===== src/rtl/dm_bus_arbiter.sv =====
// dm_bus_arbiter
//   Shares the peripheral data-memory/GPIO bus between two requesters:
//   M0 (CPU data port) and M1 (debug loader / DMA). One transfer at a time,
//   round-robin (RR_EN=1) or fixed priority with M0 winning (RR_EN=0).
//   Addresses outside the decoded regions are rejected without a bus cycle.
//
// Ports
//   clk, rst             system clock; asynchronous active-low reset
//   mN_req/we/addr/      requester N (N=0,1); fields held until mN_ack
//   mN_wdata/mN_op
//   mN_ack, mN_err       one-cycle completion pulse; err=1 means rejected
//   mN_rdata             read data, valid with ack on a read, held otherwise
//   dm_w, dm_r           bus strobes, asserted only for the single ACCESS cycle
//   addr, wdata, dm_op   bus address / write data / op (zero when idle)
//   rdata                bus read data, combinational from the peripheral
module dm_bus_arbiter #(
    parameter bit RR_EN    = 1'b1,
    parameter bit CHK_ADDR = 1'b1
) (
    input  logic        clk,
    input  logic        rst,
    input  logic        m0_req,
    input  logic        m0_we,
    input  logic [31:0] m0_addr,
    input  logic [31:0] m0_wdata,
    input  logic [2:0]  m0_op,
    output logic        m0_ack,
    output logic        m0_err,
    output logic [31:0] m0_rdata,
    input  logic        m1_req,
    input  logic        m1_we,
    input  logic [31:0] m1_addr,
    input  logic [31:0] m1_wdata,
    input  logic [2:0]  m1_op,
    output logic        m1_ack,
    output logic        m1_err,
    output logic [31:0] m1_rdata,
    output logic        dm_w,
    output logic        dm_r,
    output logic [31:0] addr,
    output logic [31:0] wdata,
    output logic [2:0]  dm_op,
    input  logic [31:0] rdata
);

    typedef enum logic [1:0] {IDLE, ACCESS, DONE} state_t;

    state_t state;
    logic   last;   // requester granted most recently (1 = M1)
    logic   cur;    // requester owning the transfer in flight

    logic        win;
    logic        win_we;
    logic [31:0] win_addr;
    logic [31:0] win_wdata;
    logic [2:0]  win_op;
    logic        win_ok;

    // Winner selection; only consulted in IDLE when at least one req is high.
    always_comb begin
        if (m0_req && m1_req)
            win = RR_EN ? ~last : 1'b0;
        else
            win = ~m0_req;
        win_we    = win ? m1_we    : m0_we;
        win_addr  = win ? m1_addr  : m0_addr;
        win_wdata = win ? m1_wdata : m0_wdata;
        win_op    = win ? m1_op    : m0_op;
        win_ok    = !CHK_ADDR
                    || (win_addr[31:16] == 16'hbf80)
                    || (win_addr[31:16] == 16'h8000)
                    || (win_addr[31:16] == 16'h8003);
    end

    // Bus outputs double as the latched transfer registers: they hold the
    // winner's fields only during ACCESS and are zero in every other state.
    always_ff @(posedge clk or negedge rst) begin
        if (!rst) begin
            state    <= IDLE;
            last     <= 1'b1;
            cur      <= 1'b0;
            dm_w     <= 1'b0;
            dm_r     <= 1'b0;
            addr     <= '0;
            wdata    <= '0;
            dm_op    <= '0;
            m0_ack   <= 1'b0;
            m0_err   <= 1'b0;
            m0_rdata <= '0;
            m1_ack   <= 1'b0;
            m1_err   <= 1'b0;
            m1_rdata <= '0;
        end else begin
            case (state)
                IDLE: begin
                    if (m0_req || m1_req) begin
                        cur  <= win;
                        last <= win;
                        if (win_ok) begin
                            dm_w  <= win_we;
                            dm_r  <= ~win_we;
                            addr  <= win_addr;
                            wdata <= win_wdata;
                            dm_op <= win_op;
                            state <= ACCESS;
                        end else begin
                            m0_ack <= ~win;
                            m0_err <= ~win;
                            m1_ack <= win;
                            m1_err <= win;
                            state  <= DONE;
                        end
                    end
                end
                ACCESS: begin
                    if (dm_r) begin
                        if (cur)
                            m1_rdata <= rdata;
                        else
                            m0_rdata <= rdata;
                    end
                    m0_ack <= ~cur;
                    m1_ack <= cur;
                    dm_w   <= 1'b0;
                    dm_r   <= 1'b0;
                    addr   <= '0;
                    wdata  <= '0;
                    dm_op  <= '0;
                    state  <= DONE;
                end
                DONE: begin
                    m0_ack <= 1'b0;
                    m0_err <= 1'b0;
                    m1_ack <= 1'b0;
                    m1_err <= 1'b0;
                    state  <= IDLE;
                end
                default: state <= IDLE;
            endcase
        end
    end

endmodule


===== config.mk =====
export PLATFORM = ihp-sg13g2
export DESIGN_NAME = dm_bus_arbiter
export DESIGN_NICKNAME = d
export VERILOG_FILES = /design/src/rtl/dm_bus_arbiter.sv
export SDC_FILE = /design/constraint.sdc
export NUM_CORES = 1
export LEC_CHECK = 0
export ABC_AREA = 1
export BUFFER_PORTS_ARGS = -buffer_cell sg13g2_buf_1
export CORE_UTILIZATION = 55
export CTS_CLUSTER_SIZE = 6
export DETAILED_ROUTE_END_ITERATION = 10
export PLACE_DENSITY = 0.86
export SYNTH_ARGS = -nofsm -noshare
export SYNTH_HDL_FRONTEND = slang
export SYNTH_SLANG_ARGS = --single-unit

===== constraint.sdc =====
create_clock -name clk -period 2.6 [get_ports clk]
set_clock_uncertainty 0.1 [all_clocks]
set_input_delay 0.26 -clock clk [delete_from_list [all_inputs] [get_ports clk]]
set_output_delay 0.26 -clock clk [all_outputs]
set_load 0.005 [all_outputs]

## Yosys cells after proc, flatten, opt, wreduce, memory -nomap -nowiden

Index checks and enable logic that the tools add are counted.
Widths: inputs -> output; s select.

| word-level totals | value |
|---|---|
| input port bits | 172 |
| logic and storage cells | 72 |
| flip-flop bits (word level) | 141 |

| cells by class | value |
|---|---|
| bitwise operators | 5 |
| reductions and logical operators | 14 |
| equal/unequal tests | 8 |
| mux-type cells | 31 |

Operator list:

| kind | number |
|---|---|
| $mux 32 | 6 |
| $pmux 32 s2 | 2 |
| $eq 16x16->1 const B | 3 |
| $reduce_and 3->1 | 5 |
| $mux 1 | 10 |
| $mux 3 | 3 |
| $pmux 1 s2 | 4 |
| $ne 2x2->1 const B | 3 |
| $pmux 1 s3 | 2 |
| $pmux 3 s2 | 1 |
| $not 1->1 | 5 |
| $mux 2 | 2 |
| $pmux 2 s2 | 1 |
| $reduce_bool 2->1 | 2 |
| $logic_or 1x1->1 | 3 |
| $reduce_bool 3->1 | 1 |
| $eq 2x1->1 const B | 1 |
| $eq 2x2->1 const B | 1 |
| $logic_not 2->1 | 1 |
| $reduce_and 2->1 | 1 |
| $logic_and 1x1->1 | 1 |

## Depth between registers and ports, before layout

Gate-level depths: netlist (run 1).

| logic depth | value |
|---|---|
| depth in word-level cells | 9 |
| gate-level depth with buffers | 18 |

## Worst setup path before layout (run 1)

No wires, ideal clock.

| path | value |
|---|---|
| path kind | in2reg |
| start point | in m0_req |
| end point | reg dm_r |
| buffers on the path | 5 |
| path slack | 0.985 ns |
| arrival time | 1.396 ns |
| cell stages on the path | 18 |
| path through | buf_4 nand2_2 buf_8 nand2_2 nand2_2 inv_1 nand2_1 nor2b_1 nand2_1 nor2_2 nand3_1 nand2_2 buf_8 nand2_2 buf_8 buf_16 nand2_2 nand2_2 |

| between the ends | value |
|---|---|
| longest elaborated chain between the ends | 8 |
| elaborated cells on any way between the ends | 18 |
| those cells by class | eq/ne (5); mux (6); bitwise (2); reduce/logical (5) |

RTL lines:

| item | RTL line | source |
|---|---|---|
| start, declared | 22 | `input logic m0_req,` |
| $logic_and 1x1->1 / $not 1->1 (equally long branches) | 61, 64 |  |
| $mux 1 | 61 | `if (m0_req && m1_req)` |
| $mux 32 | 66 | `win_addr = win ? m1_addr : m0_addr;` |
| $eq 16x16->1 (on tied branches) | 70, 71 |  |
| $logic_or 1x1->1 | 71 | `\|\| (win_addr[31:16] == 16'h8000)` |
| $logic_or 1x1->1 | 72 | `\|\| (win_addr[31:16] == 16'h8003);` |
| $ne 2x2->1 (no line) | - |  |
| $reduce_and 3->1 (no line) | - |  |
| end signal, assigned | 101 | `dm_r <= ~win_we;` |
| end, declared | 39 | `output logic dm_r,` |

Several ways; a longest one is shown, not always the timed one. The select of a mux whose other input is x is not followed.
A chain may end at the register's enable or synchronous reset.

## Worst setup path in the final report (run 1)

| path | value |
|---|---|
| start point | reg last |
| end point | reg wdata[11] |

| between the ends | value |
|---|---|
| longest elaborated chain between the ends | 8 |
| elaborated cells on any way between the ends | 14 |
| those cells by class | eq/ne (4); mux (6); bitwise (1); reduce/logical (3) |

RTL lines:

| item | RTL line | source |
|---|---|---|
| start, declared | 49 | `logic last;` |
| start signal, assigned | 98 | `last <= win;` |
| $not 1->1 (*) | 62 | `win = RR_EN ? ~last : 1'b0;` |
| $mux 1 (*) | 61 |  |
| $mux 32 | 66 |  |
| $eq 16x16->1 (on tied branches) | 70, 71 |  |
| $logic_or 1x1->1 | 71 |  |
| $logic_or 1x1->1 | 72 |  |
| $ne 2x2->1 (no line) | - |  |
| $reduce_and 3->1 (no line) | - |  |
| end signal, assigned | 103 | `wdata <= win_wdata;` |
| end, declared | 41 | `output logic [31:0] wdata,` |

Mark *: on every way between the ends. The rest lies on a longest branch, timed or not. The select of a mux whose other input is x is not followed.

==> results_dict.tcl, run 1 <==
set metrics [dict create \
    dieArea_um2 36200 \
    r2r_start "last$_DFFE_PN1P_" \
    gp_congestion 0.630 \
    clk_latency_ns 0.36 \
    hold_path.class "in2reg" \
    cp-end-kind "register" \
    tightest_slew_ns 0.309 \
    min_delay_path_depth 3 \
    min_period_over_period_pct 78.6 \
    rows 40 \
    whs_ns 0.00840 \
    cts-root-buf "buf_8" \
    grt_max_degree 17 \
    remaining_drc_errors 0 \
    rsz0062_at_grt "no" \
    synth-seq-cells 141 \
    ir_drop_mv 8.35 \
    post_drt_wl_per_cell_um 28.1 \
    finalHoldViolCount 0 \
    grt_overflow 0 \
    core_area_um2 23400 \
    drv_cap 0 \
    drt_wl_total_um 36500 \
    critical_path_peak_fanout 8 \
    p_per_area_nw_per_um2 469 \
    clock_path_buffers 3 \
    num_vias 7477 \
    n_antenna_cell 0 \
    ant_nets 0 \
    power.leakage_uw 0.513 \
    hpwl_um 26300 \
    worstReg2RegEnd "wdata[11]$_DFFE_PN0P_" \
    drive_gt1_share_pct 13.9 \
    slowest_stage "buf_1" \
    grt_pass1_wl_um 54600 \
    endpoint "wdata[11]$_DFFE_PN0P_" \
    final_common_cell "buf_1" \
    grt_usage_pct 13.4 \
    r2r_slack_ns 0.56 \
    path_cells "nand2_2 > nand2_2 > buf_1 > nand2_1 > nand2_1 > nor2_1 > nand3_1 > nand2_1 > nand3_1 > nand2_2 > buf_1 > buf_1 > buf_1 > nand3_1 > nand2_2" \
    critPathLaunchType "register" \
    fin_crit_ns 2.04 \
    fin_nets 1461 \
    max_stage_delay_ns 0.20 \
    cp.arrival_ns 2.18 \
    taps 0 \
    reg2regPathDepth 15 \
    seq_power_share_pct 46.0 \
    initial_core_util_pct 56.7 \
    synth_area_um2 13300 \
    clkTransAtPathRegs_ns 0.03 \
    slew_headroom_pct 87.7 \
    syn-num-nets 1029 \
    switching_share_pct 25.7 \
    drv_slew 0 \
    comb_power_share_pct 21.6 \
    ys_seq_area_share_pct 52.1 \
    postSynthCellCount 857 \
    area_growth_pct 32.0 \
    critPathLaunch "last$_DFFE_PN1P_" \
    worst_ep_required_time_ns 2.74 \
    path_class "reg2reg" \
    cts_resized 0 \
    htreeDepth 5 \
    internal_power_uw 6100 \
    status "finished, violations left" \
    antenna_found_initial 0 \
    drt_iter0_drc 554 \
    yosysWarnings 1 \
    fin_util_pct 74.9 \
    die_w_um 190 \
    via_per_inst 5.75 \
    final_cell_mix "buf_1 (410), dfrbpq_1 (141), nand2_1 (131)" \
    violations "fanout limit" \
    drv_fanout 1 \
    final-setup-viol-count 0 \
    cts_tree "built" \
    firstDrtPassIters 4 \
    p_clk_share_pct 32.4 \
    die_y_um 190 \
    cts_buffers 49 \
    cts.sinks 141 \
    ioPinCount 309 \
    first_global_vias 7438 \
    port_buffers 308 \
    yosysUniqueCellTypes 22 \
    fmax_mhz 490 \
    setup-tns-final_ns 0 \
    syn_avg_cell_area_um2 15.5 \
    net-switching-power_uw 2110 \
]
## final cells by class
type                    instances  area (um^2)
clock buffers                  49         1500
fillers                      1016         5860
flip-flops and latches        141         6910
inverters                      96          537
clock inverters                13         70.8
multi-input cells             562         5080
repair buffers                439         3410
## registers in the layout (all words and copies together), names as in the netlist
name	count
m1_ack	1
m0_rdata	32
last	1
m0_err	1
dm_op	3
dm_w	1
m1_rdata	32
m1_err	1
addr	32
cur	1
state	2
m0_ack	1
dm_r	1
wdata	32
## synth_stat cells
master    count  area share (%)
nand2_2     117             9.6
nand2_1     131             7.2
nor2b_1      10            0.68
a21o_1        1           0.096
nor2_2        3            0.25
inv_8         1            0.14
inv_1        94             3.9
nor2_1       24             1.3
nand3_1      83             5.7
buf_4         1            0.11
nand3b_1      6            0.57
o21ai_1     118             8.1
inv_2         1           0.055
buf_8         4            0.71
and2_1        1           0.068
buf_16        6             2.1
buf_2         9            0.62
nand2b_2      3            0.33
dfrbpq_1    141              52
buf_1        38             2.1
nand2b_1      6            0.41
a21oi_1      59             4.0
## kinds of logic after synthesis
group | synth area share, %
buffers and inverters | 9.62
AOI/OAI and AO/OA | 12.2
and+or+nand+nor | 26.1
DFF | 52.1
## metrics by stage
step	worst slack (ns)	instance area, um^2	instances	total power (uW)
6_report	0.557	17500	1300	8220
4_1_cts	0.565	17500	1300	8210
2_1_floorplan	0.985	13300	857	5010
5_1_grt	0.352	17500	1300	8600
3_3_place_gp	0.469	15600	1216	5500
3_5_place_dp	0.415	15600	1216	5550
## worst min-delay path by stage
stage                    startpoint                        to  slack, ns
6_report                  rdata[19]  m0_rdata[19]$_DFFE_PN0P_      0.008
5_1_grt                    rdata[3]   m0_rdata[3]$_DFFE_PN0P_      0.004
4_1_cts                   rdata[30]  m1_rdata[30]$_DFFE_PN0P_      0.001
3_5_place_dp   addr[21]$_DFFE_PN0P_      addr[21]$_DFFE_PN0P_       0.17
3_3_place_gp   addr[18]$_DFFE_PN0P_      addr[18]$_DFFE_PN0P_       0.16
2_1_floorplan  addr[18]$_DFFE_PN0P_      addr[18]$_DFFE_PN0P_       0.16
## power groups by stage
stage | clock network (uW) | registers [uW] | logic [uW]
after detailed placement | 0 | 3800 | 1750
after global placement | 0 | 3790 | 1710
final | 2660 | 3780 | 1770
after floorplan | 0 | 3780 | 1230
after CTS | 2640 | 3790 | 1780
after global routing | 2790 | 3820 | 1990
## metal layers
| layer | wire length (um) | up-vias | global-route usage [%] |
|---|---|---|---|
| Metal2 | 19000 | 3387 | 34.7 |
| Metal5 | 64 | - | 0 |
| Metal3 | 14800 | 336 | 19.1 |
| Metal4 | 2660 | 13 | 1.53 |
| Metal1 | - | 3741 | - |
## what timing repair did
action                                 CTS  global route
endpoints found under the hold margin   34             0
setup buffers                            0             0
hold buffers                            22             0
## critical path, delay by kind of cell (launching register included)
family / cells / cell delay (ns)
buf+inv: 4 / 0.65
simple gates: 11 / 0.99
flops: 1 / 0.19
No activity file was read; power rests on OpenSTA's default activity.
==> run 2: changes to the inputs <==
--- a/config.mk
+++ b/config.mk
@@ -5,12 +5,12 @@
 export SDC_FILE = /design/constraint.sdc
 export NUM_CORES = 1
 export LEC_CHECK = 0
-export ABC_AREA = 1
+export ABC_AREA = 0
 export BUFFER_PORTS_ARGS = -buffer_cell sg13g2_buf_1
-export CORE_UTILIZATION = 55
+export CORE_UTILIZATION = 50
 export CTS_CLUSTER_SIZE = 6
 export DETAILED_ROUTE_END_ITERATION = 10
-export PLACE_DENSITY = 0.86
+export PLACE_DENSITY = 0.8
 export SYNTH_ARGS = -nofsm -noshare
 export SYNTH_HDL_FRONTEND = slang
 export SYNTH_SLANG_ARGS = --single-unit
==> constraint.sdc (replaced) <==
create_clock -name clk -period 2 [get_ports clk]
set_clock_uncertainty 0.1 [all_clocks]
set_input_delay 0.2 -clock clk [delete_from_list [all_inputs] [get_ports clk]]
set_output_delay 0.2 -clock clk [all_outputs]
set_load 0.005 [all_outputs]
==> results_dict.tcl, run 2 <==
set metrics [dict create \
    htreeDepth 5 \
    die_y_um 191 \
    dieArea_um2 36600 \
    taps 0 \
    area_growth_pct 35.8 \
    cp.arrival_ns 1.91 \
    fmax_mhz 558 \
    remaining_drc_errors 0 \
    drv_cap 0 \
    num_vias 6018 \
    slew_headroom_pct 87.0 \
    grt_usage_pct 11.8 \
    pre_cts_ws_ns 0.190 \
    fin_cells 1017 \
    power.leakage_uw 0.579 \
    dp.cells 922 \
    cts_tree "built" \
    ys_seq_area_share_pct 56.5 \
    drv_slew 0 \
    finalHoldViolCount 0 \
    cts.sinks 141 \
    finalWorstSetupSlack_ns 0.209 \
    port_buffers 308 \
    die_w_um 191 \
    syn-num-nets 744 \
    grt_util_metal2_pct 27.5 \
    initial_core_util_pct 51.8 \
    clkTransAtPathRegs_ns 0.03 \
    cts-root-buf "buf_8" \
    whs_ns 0.0213 \
    n_antenna_cell 0 \
    synth_top_area_share_pct 56.5 \
    ir_drop_mv 10.6 \
    synth_area_um2 12200 \
    ys_top_cells_by_area "dfrbpq_1 (57%), mux2_1 (17%), a22oi_1 (5.9%)" \
    cts_setup_buffers 0 \
    fin_crit_ns 1.79 \
    postSynthCellCount 572 \
    status "finished, violations left" \
    drt_wl_total_um 32900 \
    synthTopCellsByCount "dfrbpq_1 (141), mux2_1 (117), nand2_1 (70)" \
    critPathLaunchType "primary input" \
    clk_latency_ns 0.36 \
    yosysUniqueCellTypes 28 \
    gp_congestion 0.627 \
    grt.busiest_layer "Metal2" \
    use_metal3_pct 20.2 \
    yosysMostFrequentCell "dfrbpq_1" \
    drt_iter0_drc 388 \
    yosysWarnings 1 \
    critical_path_peak_fanout 8 \
    final_cell_mix "buf_1 (381), dfrbpq_1 (141), mux2_1 (117)" \
    grt_pass1_wl_um 49100 \
    grt_max_degree 17 \
    path_class "in2reg" \
    clock_path_buffers 3 \
    ioPinCount 309 \
    min_period_over_period_pct 89.6 \
    drv_fanout 1 \
    tightest_slew_ns 0.325 \
    via_per_inst 5.92 \
    first_global_vias 6491 \
    grt_overflow 0 \
    hold_path.class "in2reg" \
    fin_nets 1178 \
    core_area_um2 23600 \
    metal4_usage_pct 0.134 \
    violations "fanout limit" \
    drive_gt1_share_pct 6.69 \
    final-setup-viol-count 0 \
    ys.flop_type "dfrbpq_1" \
    setup-tns-final_ns 0 \
    ant_nets 0 \
    synth-seq-cells 141 \
    p_per_area_nw_per_um2 457 \
    wl_metal3_um 15900 \
    hpwl_um 23800 \
    dr_wl_metal4_um 444 \
    rsz0062_at_grt "no" \
    final_common_cell "buf_1" \
    yosysTopAreaCell "dfrbpq_1" \
    rows 40 \
    metal2_length_um 16500 \
    worst_ep_required_time_ns 2.12 \
    antenna_found_initial 0 \
    cp-end-kind "register" \
    post_drt_wl_per_cell_um 32.3 \
    cts_buffers 49 \
    syn_avg_cell_area_um2 21.4 \
    firstDrtPassIters 4 \
    power_uw 7590 \
]
run 2: repair_timing:
| action | CTS | global route |
|---|---|---|
| gates resized for setup | 0 | 0 |
| endpoints found under the hold margin | 65 | 0 |
| hold buffers | 33 | 0 |
run 2: cell families after synthesis:
group / after synthesis / synth area share [%]
AO/OA/AOI/OAI: 137 / 11.2
buffers and inverters: 47 / 5.55
flip-flops: 141 / 56.5
AND/OR/NAND/NOR: 129 / 9.15
multiplexers: 118 / 17.5
run 2: power by group:
part / internal [uW] / total [uW] / switching, uW
logic: 237 / 468 / 230
registers: 3670 / 3680 / 16.0
clock network: 2390 / 3440 / 1050
run 2: final timing paths:
| check | start | to | slack, ns | cells after the start |
|---|---|---|---|---|
| hold / removal | m1_req | last$_DFFE_PN1P_ | 0.02 | 3 |
| max in group asynchronous | rst | m0_rdata[24]$_DFFE_PN0P_ | 1.13 | 3 |
| min in group asynchronous | rst | state[0]$_DFFE_PN0P_ | 0.20 | 2 |
| setup reg to reg | last$_DFFE_PN1P_ | wdata[25]$_DFFE_PN0P_ | 0.32 | 7 |
| setup / recovery | m0_req | wdata[25]$_DFFE_PN0P_ | 0.21 | 10 |
| hold reg to reg | addr[21]$_DFFE_PN0P_ | addr[21]$_DFFE_PN0P_ | 0.17 | 1 |
run 2: worst max-delay path: stages:
cell	delay [ns]
dlygate4sd3_1	0.37
buf_1	0.08
inv_1	0.06
a21o_1	0.18
nor4_1	0.10
o21ai_1	0.29
buf_2	0.21
buf_1	0.19
a22oi_1	0.11
o21ai_1	0.12
run 2: stage by stage:
| step | utilization, % | instance area [um^2] |
|---|---|---|
| 2_1_floorplan | - | 12200 |
| 3_3_place_gp | 61.4 | 14500 |
| 3_5_place_dp | 61.4 | 14500 |
| 4_1_cts | 70.4 | 16600 |
| 5_1_grt | 70.4 | 16600 |
| 6_report | 70.4 | 16600 |
run 2: layout make-up:
type	instances	area, um^2
clock inverters	13	70.8
fillers	1005	6990
clock buffers	49	1500
repair buffers	427	3460
multi-input cells	384	4640
flip-flops and latches	141	6910
inverters	3	16.3
run 2: metal layers:
layer   vias to the layer above  share of wire [%]
Metal4                        0                1.3
Metal1                     3084                  -
Metal5                        -                  0
Metal2                     2850                 50
Metal3                       84                 48
